`src/rtl/branch_commit_queue_pkg.sv`:
```
// rtl/branch_commit_queue_pkg.sv - shared constants and truth macros for the branch commit queue
`ifndef BCQ_DEFS_SVH
`define BCQ_DEFS_SVH
`define TRUE  1'b1
`define FALSE 1'b0
`endif

package branch_commit_queue_pkg;
  localparam int BCQ_DEPTH = 16;
  localparam int BCQ_IDX_W = 4;
  localparam int BCQ_TAG_W = 8;
  localparam int BCQ_PC_W  = 32;
endpackage

```
`src/rtl/branch_commit_queue_storage.sv`:
```
// rtl/branch_commit_queue_storage.sv - entry arrays with push/resolve/pop write ports and bulk clear
module branch_commit_queue_storage
  import branch_commit_queue_pkg::*;
#(
  parameter int DEPTH = BCQ_DEPTH,
  parameter int IDX_W = BCQ_IDX_W,
  parameter int TAG_W = BCQ_TAG_W,
  parameter int PC_W  = BCQ_PC_W
) (
  input  logic             clk,
  input  logic             rst,
  input  logic             clear_all,
  input  logic             push_en,
  input  logic [IDX_W-1:0] push_idx,
  input  logic [TAG_W-1:0] push_tag,
  input  logic             push_pred,
  input  logic             res_en,
  input  logic [IDX_W-1:0] res_idx,
  input  logic             res_jump,
  input  logic [PC_W-1:0]  res_pc,
  input  logic             pop_en,
  input  logic [IDX_W-1:0] head_idx,
  output logic             head_ready,
  output logic [TAG_W-1:0] head_tag,
  output logic             head_pred,
  output logic             head_jump,
  output logic [PC_W-1:0]  head_pc
);

  logic [TAG_W-1:0] tag_mem  [DEPTH];
  logic             pred_mem [DEPTH];
  logic             jump_mem [DEPTH];
  logic [PC_W-1:0]  pc_mem   [DEPTH];
  logic [DEPTH-1:0] valid_q;
  logic [DEPTH-1:0] resolved_q;
  logic             res_hit;

  // Resolutions aimed at empty or squashed slots are silently dropped.
  assign res_hit = res_en && valid_q[res_idx];

  always_ff @(posedge clk) begin
    if (rst || clear_all) begin
      valid_q    <= '0;
      resolved_q <= '0;
    end else begin
      if (res_hit) resolved_q[res_idx] <= `TRUE;
      if (push_en) begin
        valid_q[push_idx]    <= `TRUE;
        resolved_q[push_idx] <= `FALSE;
      end
      if (pop_en) begin
        valid_q[head_idx]    <= `FALSE;
        resolved_q[head_idx] <= `FALSE;
      end
    end
  end

  always_ff @(posedge clk) begin
    if (push_en) begin
      tag_mem[push_idx]  <= push_tag;
      pred_mem[push_idx] <= push_pred;
    end
    if (res_hit) begin
      jump_mem[res_idx] <= res_jump;
      pc_mem[res_idx]   <= res_pc;
    end
  end

  assign head_ready = valid_q[head_idx] && resolved_q[head_idx];
  assign head_tag   = tag_mem[head_idx];
  assign head_pred  = pred_mem[head_idx];
  assign head_jump  = jump_mem[head_idx];
  assign head_pc    = pc_mem[head_idx];

endmodule

```
`src/rtl/branch_commit_queue.sv`:
```
// rtl/branch_commit_queue.sv - in-order branch commit queue driving predictor updates and mispredict flush
// Optional statistics counters are enabled with BCQ_STATS_EN.
module branch_commit_queue
  import branch_commit_queue_pkg::*;
#(
  parameter int DEPTH = BCQ_DEPTH,
  parameter int IDX_W = BCQ_IDX_W,
  parameter int TAG_W = BCQ_TAG_W,
  parameter int PC_W  = BCQ_PC_W
) (
  input  logic             clk,
  input  logic             rst,
  input  logic             rdy,
  input  logic             in_fetcher_valid,
  input  logic [TAG_W-1:0] in_fetcher_tag,
  input  logic             in_fetcher_pred,
  output logic             out_fetcher_full,
  output logic [IDX_W-1:0] out_fetcher_idx,
  input  logic             in_alu_valid,
  input  logic [IDX_W-1:0] in_alu_idx,
  input  logic             in_alu_jump_res,
  input  logic [PC_W-1:0]  in_alu_pc,
  output logic             out_bp_valid,
  output logic [TAG_W-1:0] out_bp_tag,
  output logic             out_bp_jump_res,
  output logic             out_flush,
  output logic [PC_W-1:0]  out_flush_pc,
  output logic [31:0]      out_stat_commits,
  output logic [31:0]      out_stat_mispred
);

  logic [IDX_W-1:0] head, tail;
  logic [IDX_W:0]   count, count_nxt;
  logic             bp_valid_q, flush_q, bp_jump_q;
  logic [TAG_W-1:0] bp_tag_q;
  logic [PC_W-1:0]  flush_pc_q;

  logic             head_ready, head_pred, head_jump;
  logic [TAG_W-1:0] head_tag;
  logic [PC_W-1:0]  head_pc;

  logic full, commit, mispredict, flushing, push_ok, res_ok, pop_ok;

  assign full       = (count == (IDX_W+1)'(DEPTH));
  assign commit     = rdy && (count != '0) && head_ready;
  assign mispredict = commit && (head_jump != head_pred);
  // Fetch/ALU traffic is dropped both in the squashing cycle and while the flush pulse is visible.
  assign flushing   = flush_q || mispredict;
  assign push_ok    = rdy && in_fetcher_valid && !full && !flushing;
  assign res_ok     = rdy && in_alu_valid && !flushing;
  assign pop_ok     = commit && !mispredict;

  branch_commit_queue_storage #(
    .DEPTH(DEPTH), .IDX_W(IDX_W), .TAG_W(TAG_W), .PC_W(PC_W)
  ) u_storage (
    .clk        (clk),
    .rst        (rst),
    .clear_all  (mispredict),
    .push_en    (push_ok),
    .push_idx   (tail),
    .push_tag   (in_fetcher_tag),
    .push_pred  (in_fetcher_pred),
    .res_en     (res_ok),
    .res_idx    (in_alu_idx),
    .res_jump   (in_alu_jump_res),
    .res_pc     (in_alu_pc),
    .pop_en     (pop_ok),
    .head_idx   (head),
    .head_ready (head_ready),
    .head_tag   (head_tag),
    .head_pred  (head_pred),
    .head_jump  (head_jump),
    .head_pc    (head_pc)
  );

  always_comb begin
    count_nxt = count;
    case ({push_ok, pop_ok})
      2'b10:   count_nxt = count + (IDX_W+1)'(1);
      2'b01:   count_nxt = count - (IDX_W+1)'(1);
      default: count_nxt = count;
    endcase
  end

  always_ff @(posedge clk) begin
    if (rst) begin
      head       <= '0;
      tail       <= '0;
      count      <= '0;
      bp_valid_q <= `FALSE;
      flush_q    <= `FALSE;
      bp_tag_q   <= '0;
      bp_jump_q  <= `FALSE;
      flush_pc_q <= '0;
    end else if (rdy) begin
      bp_valid_q <= commit;
      flush_q    <= mispredict;
      if (commit) begin
        bp_tag_q  <= head_tag;
        bp_jump_q <= head_jump;
      end
      if (mispredict) begin
        flush_pc_q <= head_pc;
        head       <= '0;
        tail       <= '0;
        count      <= '0;
      end else begin
        if (push_ok) tail <= tail + IDX_W'(1);
        if (pop_ok)  head <= head + IDX_W'(1);
        count <= count_nxt;
      end
    end else begin
      bp_valid_q <= `FALSE;
      flush_q    <= `FALSE;
    end
  end

  assign out_fetcher_full = full;
  assign out_fetcher_idx  = tail;
  assign out_bp_valid     = bp_valid_q;
  assign out_bp_tag       = bp_tag_q;
  assign out_bp_jump_res  = bp_jump_q;
  assign out_flush        = flush_q;
  assign out_flush_pc     = flush_pc_q;

`ifdef BCQ_STATS_EN
  logic [31:0] stat_commits_q, stat_mispred_q;

  always_ff @(posedge clk) begin
    if (rst) begin
      stat_commits_q <= '0;
      stat_mispred_q <= '0;
    end else begin
      if (commit)     stat_commits_q <= stat_commits_q + 32'd1;
      if (mispredict) stat_mispred_q <= stat_mispred_q + 32'd1;
    end
  end

  assign out_stat_commits = stat_commits_q;
  assign out_stat_mispred = stat_mispred_q;
`else
  assign out_stat_commits = '0;
  assign out_stat_mispred = '0;
`endif

endmodule

```
`config.mk`:
```
export PLATFORM = ihp-sg13g2
export DESIGN_NAME = branch_commit_queue
export DESIGN_NICKNAME = d
export VERILOG_FILES = /design/src/rtl/branch_commit_queue_pkg.sv /design/src/rtl/branch_commit_queue_storage.sv /design/src/rtl/branch_commit_queue.sv
export SDC_FILE = /design/constraint.sdc
export NUM_CORES = 1
export LEC_CHECK = 0
export BUFFER_PORTS_ARGS = -buffer_cell sg13g2_buf_2
export CAP_MARGIN = 0
export CORE_ASPECT_RATIO = 0.8
export CORE_MARGIN = 24
export CORE_UTILIZATION = 35
export CTS_CLUSTER_SIZE = 6
export DETAILED_ROUTE_END_ITERATION = 16
export PLACE_DENSITY = 0.61
export SYNTH_ARGS = -nofsm -noshare
export SYNTH_HDL_FRONTEND = slang
export SYNTH_SLANG_ARGS = --single-unit
```
`constraint.sdc`:
```
create_clock -name clk -period 4.7 [get_ports clk]
set_clock_uncertainty 0.15 [all_clocks]
set_input_delay 0.94 -clock clk [delete_from_list [all_inputs] [get_ports clk]]
set_output_delay 0.94 -clock clk [all_outputs]
set_load 0.01 [all_outputs]
```
* Word-level counts from Yosys, hierarchy flattened *
Memories as Yosys holds them, arrays and structs flattened. A register that Yosys moved wholly into a read port is not among the register bits.
Cells that the tools add are included.

storage, ports and cells
  bits in registers = 48
  memory bits (writable) = 672
  input port bits = 51
  output and inout bits = 112
  logic and storage cells = 97
  memories kept = 4

cells by class
  add/subtract/negate cells = 4
  order comparisons = 6
  equality and inequality tests = 4
  mux-type cells = 34
  bitwise logic cells = 8
  reductions and logical operators = 29

memories
  name                depth  width  rd ports  clocked after memory_dff  wr ports  line                               source
  u_storage.pc_mem    16     32     1         1                         1         branch_commit_queue_storage.sv:33  logic [PC_W-1:0] pc_mem [DEPTH];
  u_storage.tag_mem   16     8      1         1                         1         branch_commit_queue_storage.sv:30  logic [TAG_W-1:0] tag_mem [DEPTH];
  u_storage.jump_mem  16     1      1         1                         1         branch_commit_queue_storage.sv:32  logic jump_mem [DEPTH];
  u_storage.pred_mem  16     1      1         1                         1         branch_commit_queue_storage.sv:31  logic pred_mem [DEPTH];

operators by type and width
  cell                 number
  $mux 16              8
  $and 16x16->16       3
  $mux 4               8
  $not 16->16          2
  $or 16x16->16        2
  $lt 4x5->1 const B   3
  $logic_and 1x1->1    14
  $bmux 1 s4           3
  $demux 1 s4          3
  $ge 4x1->1 const B   3
  $mux 1               10
  $pmux 5 s2           1
  $reduce_and 2->1     5
  $add 4x1->4 const B  2
  $add 5x1->5 const B  1
  $eq 5x5->1 const B   1
  $mux 5               1
  $reduce_bool 5->1    1
  $sub 5x1->5 const B  1
  $reduce_bool 2->1    2
  $logic_not 1->1      3
  $reduce_bool 3->1    1
  $eq 2x1->1 const B   1
  $eq 2x2->1 const B   1
  4 further kinds      5

* Longest topological paths before layout *
Gate-level depths: netlist (run 1).

  word-level depth = 16
  mapped depth = 13
  mapped depth without buffers = 7

* Hierarchy *
A second synthesis (run 1) with hierarchy kept.

unflattened totals
  cells, all modules = 2346
  area, all modules = 65918.6 um2

by module, submodules not included
  module                       times used  cells each  area each (um2)
  branch_commit_queue_storage  1           1985        60580.8
  branch_commit_queue          1           361         5337.8

* Worst setup path after synthesis (run 1) *
No wires, ideal clock.

  path type = input-to-reg
  start point = input port in_alu_idx[0]
  end point = memory u_storage.pc_mem[6][10] (netlist bit)
  library setup time = 0.122 ns
  arrival = 2.047 ns
  required time = 4.428 ns
  setup slack = 2.380 ns
  cell stages on the path = 10
  cells stage by stage = buf_1 -> mux4_1 -> nand3b_1 -> buf_1 -> a21o_1 -> buf_2 -> nor2_2 -> buf_8 -> buf_8 -> mux2_1

between the ends
  longest elaborated chain between the ends = 5

ends and longest elaborated chain
  element                       line                               source
  from (decl)                   branch_commit_queue.sv:20          input logic [IDX_W-1:0] in_alu_idx,
  $bmux 1 s4                    branch_commit_queue_storage.sv:39  assign res_hit = res_en && valid_q[res_idx];
  $mux 1 (not written as such)  branch_commit_queue_storage.sv:39
  $logic_and 1x1->1             branch_commit_queue_storage.sv:39
  $mux 1                        branch_commit_queue_storage.sv:63  if (res_hit) begin
  $mux 1 (not written as such)  branch_commit_queue_storage.sv:65  pc_mem[res_idx] <= res_pc;
  to (decl)                     branch_commit_queue_storage.sv:33

Parallel ways exist; a longest one is shown, timed or not. The select of a mux whose other input is x is not followed.

* Worst setup path in the final report (run 1) *
  start point = register head[1]
  end point = memory u_storage.pc_mem[12][5] (netlist bit)

between the ends
  longest elaborated chain between the ends = 11

ends and longest elaborated chain
  element                           line                               source
  from (decl)                       branch_commit_queue.sv:32          logic [IDX_W-1:0] head, tail;
  from (signal assigned)            branch_commit_queue.sv:109         if (pop_ok) head <= head + IDX_W'(1);
  $bmux 1 s4                        branch_commit_queue_storage.sv:69  assign head_ready = valid_q[head_idx] && resolved_q[head_idx];
  $mux 1 (not written as such)      branch_commit_queue_storage.sv:69
  $logic_and 1x1->1 (*)             branch_commit_queue_storage.sv:69
  $logic_and 1x1->1 (*)             branch_commit_queue.sv:45          assign commit = rdy && (count != '0) && head_ready;
  $logic_and 1x1->1 (*)             branch_commit_queue.sv:46          assign mispredict = commit && (head_jump != head_pred);
  $logic_or 1x1->1 (*)              branch_commit_queue.sv:48          assign flushing = flush_q || mispredict;
  $logic_not 1->1 (*)               branch_commit_queue.sv:50          assign res_ok = rdy && in_alu_valid && !flushing;
  $logic_and 1x1->1 (*)             branch_commit_queue.sv:50
  $logic_and 1x1->1 (*)             branch_commit_queue_storage.sv:39
  $mux 1 (*)                        branch_commit_queue_storage.sv:63
  $mux 1 (not written as such) (*)  branch_commit_queue_storage.sv:65

Mark *: on every way between the ends. The rest lies on a longest branch, timed or not. The select of a mux whose other input is x is not followed.

==> results of run 1 <==
==> power by group through the flow <==
| stage | logic, uW | clock network, uW | registers, uW |
|---|---|---|---|
| after floorplan | 281 | 0 | 9050 |
| after global placement | 335 | 0 | 9060 |
| after detailed placement | 335 | 0 | 9060 |
| after CTS | 338 | 7870 | 9000 |
| after global routing | 390 | 8140 | 9000 |
| final | 348 | 7820 | 9000 |
==> sequential cells by signal, indices dropped and copies added, names as in the netlist, 5 cells and up, named ones only <==
name                  flops
u_storage.valid_q        16
out_bp_tag                8
u_storage.pred_mem       16
out_flush_pc             32
u_storage.resolved_q     16
u_storage.pc_mem        512
u_storage.jump_mem       16
count                     5
u_storage.tag_mem       128
==> layout make-up <==
class / count / area [um^2] / share of cell area (%)
clock buffer: 178 / 8052 / 10.22
multi-input combinational: 1298 / 24220 / 30.75
clock inverter: 1 / 5.443 / 0.006911
inverter: 12 / 65.32 / 0.08294
sequential: 764 / 37430 / 47.52
timing repair buffer: 383 / 2979 / 3.783
tie: 828 / 6009 / 7.630
==> placed cells by master, fill, tap and decap left out, types with 4 or more instances in the layout <==
cell,instances
dfrbpq_1,764
xor2_1,6
and2_1,6
buf_2,106
nor2_2,8
nand2b_1,7
a22oi_1,14
and4_1,4
nand3_1,23
buf_16,177
nand2_1,99
o21ai_1,16
nor3_1,28
a21oi_1,57
mux2_1,682
nor2b_1,10
nor2_1,73
buf_1,276
a21o_1,4
nand4_1,6
tielo,64
a21oi_2,11
inv_1,13
tiehi,764
mux4_1,216
==> path summary, 6_finish.rpt <==
check / startpoint / end / slack (ps) / cells past startpoint
min: out_flush_pc[13]$_SDFFE_PP0P_ / out_flush_pc[13]$_SDFFE_PP0P_ / 140 / 2
max: head[1]$_SDFFE_PP0P_ / u_storage.pc_mem[12][5]$_DFFE_PP_ / 1370 / 11
max reg2reg: head[1]$_SDFFE_PP0P_ / u_storage.pc_mem[12][5]$_DFFE_PP_ / 1370 / 11
min reg2reg: out_flush_pc[13]$_SDFFE_PP0P_ / out_flush_pc[13]$_SDFFE_PP0P_ / 140 / 2
==> per-stage QoR <==
step / total power [uW] / setup slack (ps) / util [%] / std cells
after floorplan: 9327 / 2380 / - / 3243
after global placement: 9396 / 1320 / 38.20 / 3285
after detailed placement: 9398 / 1221 / 38.20 / 3285
after CTS: 17200 / 1277 / 42.55 / 3464
after global routing: 17530 / 1068 / 42.55 / 3464
final: 17160 / 1372 / 42.55 / 3464
==> logic make-up after synthesis <==
group | after synthesis
AOI/OAI and AO/OA | 105
muxes | 898
other | 2
buffers and inverters | 353
DFF | 764
and+or+nand+nor | 286
xor gates and xnor gates | 9
==> critical path: stages, from the launching register on <==
cell and delay (ps):
dfrbpq_1 280, buf_1 190, buf_1 270, mux4_1 290, mux2_1 120, nand2_1 40
a221oi_1 210, a21o_1 200, nor2_1 540, buf_1 330, buf_1 330, mux2_1 220
==> per-layer routing <==
layer / up-vias / GRT usage (%) / routed length [um]
Metal5: - / 0 / 55
Metal4: 4 / 0 / 814
Metal3: 130 / 13.21 / 65280
Metal2: 9255 / 14.39 / 59470
Metal1: 10810 / - / -
==> results.cfg, run 1 <==
[outcome]
status = finished, violations left
failed_checks = fanout limit

[place]
routabilityCongestion = 0.4860
hpwl_mm = 91.77
port_buffers = 98
post_dp_cell_area_mm2 = 0.07070

[clocking]
cts_hold_buf = 0
clk_latency_ps = 400
cts-root-buf = buf_16
cts_buffer_depth = 4
ctsResizeCount = 0
numCtsBuffers = 177
cts_setup_buffers = 0
htreeDepth = 5
cts_tree = built
cts_sinks = 764
path_clk_slew_ps = 20

[global_routing]
overflow = 0
grt_pass1_vias = 22730
grt_usage_pct = 6.891
antenna_found_initial = 0
grt_max_degree = 17
grt_pass1_wl_mm = 183.4

[critical_path]
cp.required_ps = 4830
criticalPathCategory = reg -> reg
arrival_ps = 3450
worst-path-max-fanout = 8
critPathCaptureType = register
startpoint_type = register

[power_and_ir_drop]
power_frac_seq_pct = 52.4
p_switching_uw = 2581
p_leak_uw = 7.183
pwr-share-clk_pct = 45.5
swShare_pct = 15.04
p_comb_share_pct = 2.0
p_int_uw = 14570
irDropWorstVdd_mv = 3.620
power_density_mw_per_mm2 = 217.9

[die]
initial_core_util_pct = 35.59
fp.dieH_um = 436.0
num_tap_cells = 0
io-pin-count = 163
die_w_um = 533.0
core_area_mm2 = 0.1851
die-area_mm2 = 0.2324
rows = 101

[sta]
fin_crit_ps = 3328
hold_viol = 0
drv_fanout = 1
finalSetupTns_ps = 0
setup_viol = 0
slew_violations = 0
timing.slew.headroom_pct = 70.56
whs_ps = 141.1
rsz0062_at_grt = false
finalCritPeriodShare_pct = 70.81
fmax_mhz = 300.5
tightest_slew_ps = 738.2

[synth]
ys_ff_latch = 764
synth_area_leaders = dfrbpq_1, mux2_1, mux4_1, buf_1, buf_8
synthSimpleGateAreaFrac_pct = 3.666
synth_cells = 2417
synth_compound_area_share_pct = 1.622
yosysWarnings = 1
ys_seq_area_share_pct = 56.82
synth_comb_area_leader = multiplexers
synth_commonest_cells = dfrbpq_1, mux2_1, mux4_1, buf_1, nand2_1
synth.most_common_cell = dfrbpq_1
synth_top_area_cell = dfrbpq_1
synth_xor_area_share_pct = 0.1983
synth_ff_type = dfrbpq_1
synthMuxAreaShare_pct = 31.28
syn_area_per_cell_um2 = 27.25
synth_top_area_share_pct = 56.82
synthDistinctLibCells = 39
synth_area_mm2 = 0.06587

[detailed_routing]
ant_nets = 0
first_pass_iters = 4
drtIter0Drc = 660
avgRoutedWirePerCell_um = 36.26
drcViolationCount = 0
vias = 20200
wirelength_mm = 125.6
avgViaCountPerCell = 5.832

[finish]
syn_to_final_growth_pct = 19.57
drive_above_1_share_pct = 9.065
stdcell_area_mm2 = 0.07876
n_fill_cell = 10450
nets = 3515
diodes = 0

[min_path]
holdCritPathClass = reg -> reg

[run]
maxCapViolCount = 0
(Power assumes the default switching activity.)
==> run 2: changes to the inputs <==
- clock period: 4.7 -> 3.07 ns (I/O delays scaled with it)
==> run 2 against run 1 <==
Against the previous run: the run still ends with fanout limit unresolved; clock power increased by 52%; routed wire length decreased by 0.65%; worst hold slack about the same; via count increased by 1.2%; register-to-register slack got worse by 1000 ps; final cell count increased by 0.75%; fmax increased by 21%; global-route usage about the same; sequential cell count unchanged; count of clock-buffer cells in the layout decreased by 1; largest cell class unchanged; largest power group unchanged; highest routed layer unchanged.
==> results.cfg, run 2 (synthesized netlist as in run 1, its figures left out) <==
[sta]
tightest_slew_ps = 538.6
slew_violations = 0
fin_ws_ps = 330.4
hold_viol = 0
finalCritPeriodShare_pct = 89.24
timing.slew.headroom_pct = 78.52
finalSetupTns_ps = 0
fin_crit_ps = 2740
drv_fanout = 1
fmax_mhz = 365.0
setup_viol = 0
rsz0062_at_grt = false

[die]
initial_core_util_pct = 35.59
io-pin-count = 163
die-area_mm2 = 0.2324
num_tap_cells = 0
die_w_um = 533.0
rows = 101
fp.dieH_um = 436.0
core_area_mm2 = 0.1851

[clocking]
path_clk_slew_ps = 20
cts-root-buf = buf_16
cts_sinks = 764
htreeDepth = 5
cts_setup_buffers = 0
cts_buffer_depth = 4
cts_tree = built
numCtsBuffers = 177
ctsResizeCount = 0
cts_hold_buf = 0
clk_latency_ps = 410

[finish]
largest_register = u_storage.pc_mem
n_fill_cell = 10480
final_cell_mix = dfrbpq_1, tiehi, mux2_1
largest_register_ffs = 512
nets = 3542
syn_to_final_growth_pct = 20.21
stdcell_area_mm2 = 0.07918
diodes = 0
fin_cells = 3490
drive_above_1_share_pct = 10.26

[detailed_routing]
vias = 20450
wirelength_mm = 124.8
avgRoutedWirePerCell_um = 35.76
ant_nets = 0
drtIter0Drc = 681
drcViolationCount = 0
first_pass_iters = 5
avgViaCountPerCell = 5.860

[critical_path]
critPathLaunch = head[2]$_SDFFE_PP0P_
arrival_ps = 2870
criticalPathCategory = reg -> reg
worst-path-max-fanout = 8
startpoint_type = register
worstReg2RegStart = head[2]$_SDFFE_PP0P_
cp.required_ps = 3200
critPathCaptureType = register

[global_routing]
grt_max_degree = 17
grt_pass1_vias = 23000
grt_pass1_wl_mm = 183.3
antenna_found_initial = 1
overflow = 0
grt_usage_pct = 6.861

[place]
dp.cells = 3312
hpwl_mm = 92.55
port_buffers = 98
post_dp_cell_area_mm2 = 0.07114
routabilityCongestion = 0.4906
dp_worst_setup_slack_ps = 376.5

[power_and_ir_drop]
power_density_mw_per_mm2 = 331.6
p_leak_uw = 7.156
irDropWorstVdd_mv = 6.350

[outcome]
failed_checks = fanout limit
status = finished, violations left

[min_path]
holdCritPathClass = reg -> reg
hp-start = out_bp_tag[6]$_SDFFE_PP0P_

[run]
maxCapViolCount = 0
-- run 2: layout make-up --
cell class / instances / area [um^2] / share of cell area [%]
sequential: 764 / 37430 / 47.27
multi-input combinational: 1298 / 24220 / 30.59
clock buffer: 177 / 8029 / 10.14
tie: 828 / 6009 / 7.590
timing repair buffer: 410 / 3417 / 4.315
inverter: 12 / 65.32 / 0.08250
clock inverter: 1 / 10.89 / 0.01375
-- run 2: path summary, 6_finish.rpt --
kind                                             to  slack [ps]  depth (start not counted)
setup reg to reg  u_storage.tag_mem[5][3]$_DFFE_PP_         330                         12
setup / recovery  u_storage.tag_mem[5][3]$_DFFE_PP_         330                         12
hold / removal           out_bp_tag[6]$_SDFFE_PP0P_         140                          2
hold reg to reg          out_bp_tag[6]$_SDFFE_PP0P_         140                          2
-- run 2: metrics by stage --
step                      util [%]  total power, uW  hold slack, ps
after floorplan                  -            14280           124.2
after global placement       38.43            14400           137.3
after detailed placement     38.43            14400           140.7
after CTS                    42.78            26330           146.9
after global routing         42.78            26840           148.7
final                        42.78            26260           141.4
-- run 2: per-layer routing --
| metal | GRT usage (%) | wire [um] | up-vias |
|---|---|---|---|
| Metal1 | - | - | 10860 |
| Metal2 | 14.18 | 58680 | 9386 |
| Metal3 | 13.20 | 64800 | 196 |
| Metal4 | 0.02665 | 1106 | 8 |
| Metal5 | 0.04317 | 216 | - |
-- run 2: worst max-delay path, stage by stage, from the launching register on --
cell      delay [ps]
dfrbpq_1         210
buf_1            240
mux2_1           170
nor2b_1           40
or4_1            210
a221oi_1         240
buf_2            190
buf_1            130
buf_1            220
buf_1            220
a21oi_2          150
buf_1            250
mux2_1           190
-- run 2: power by group --
part	switching [uW]	internal [uW]	total, uW
logic	345	197	542
registers	62.3	13700	13800
clock network	3550	8380	11900
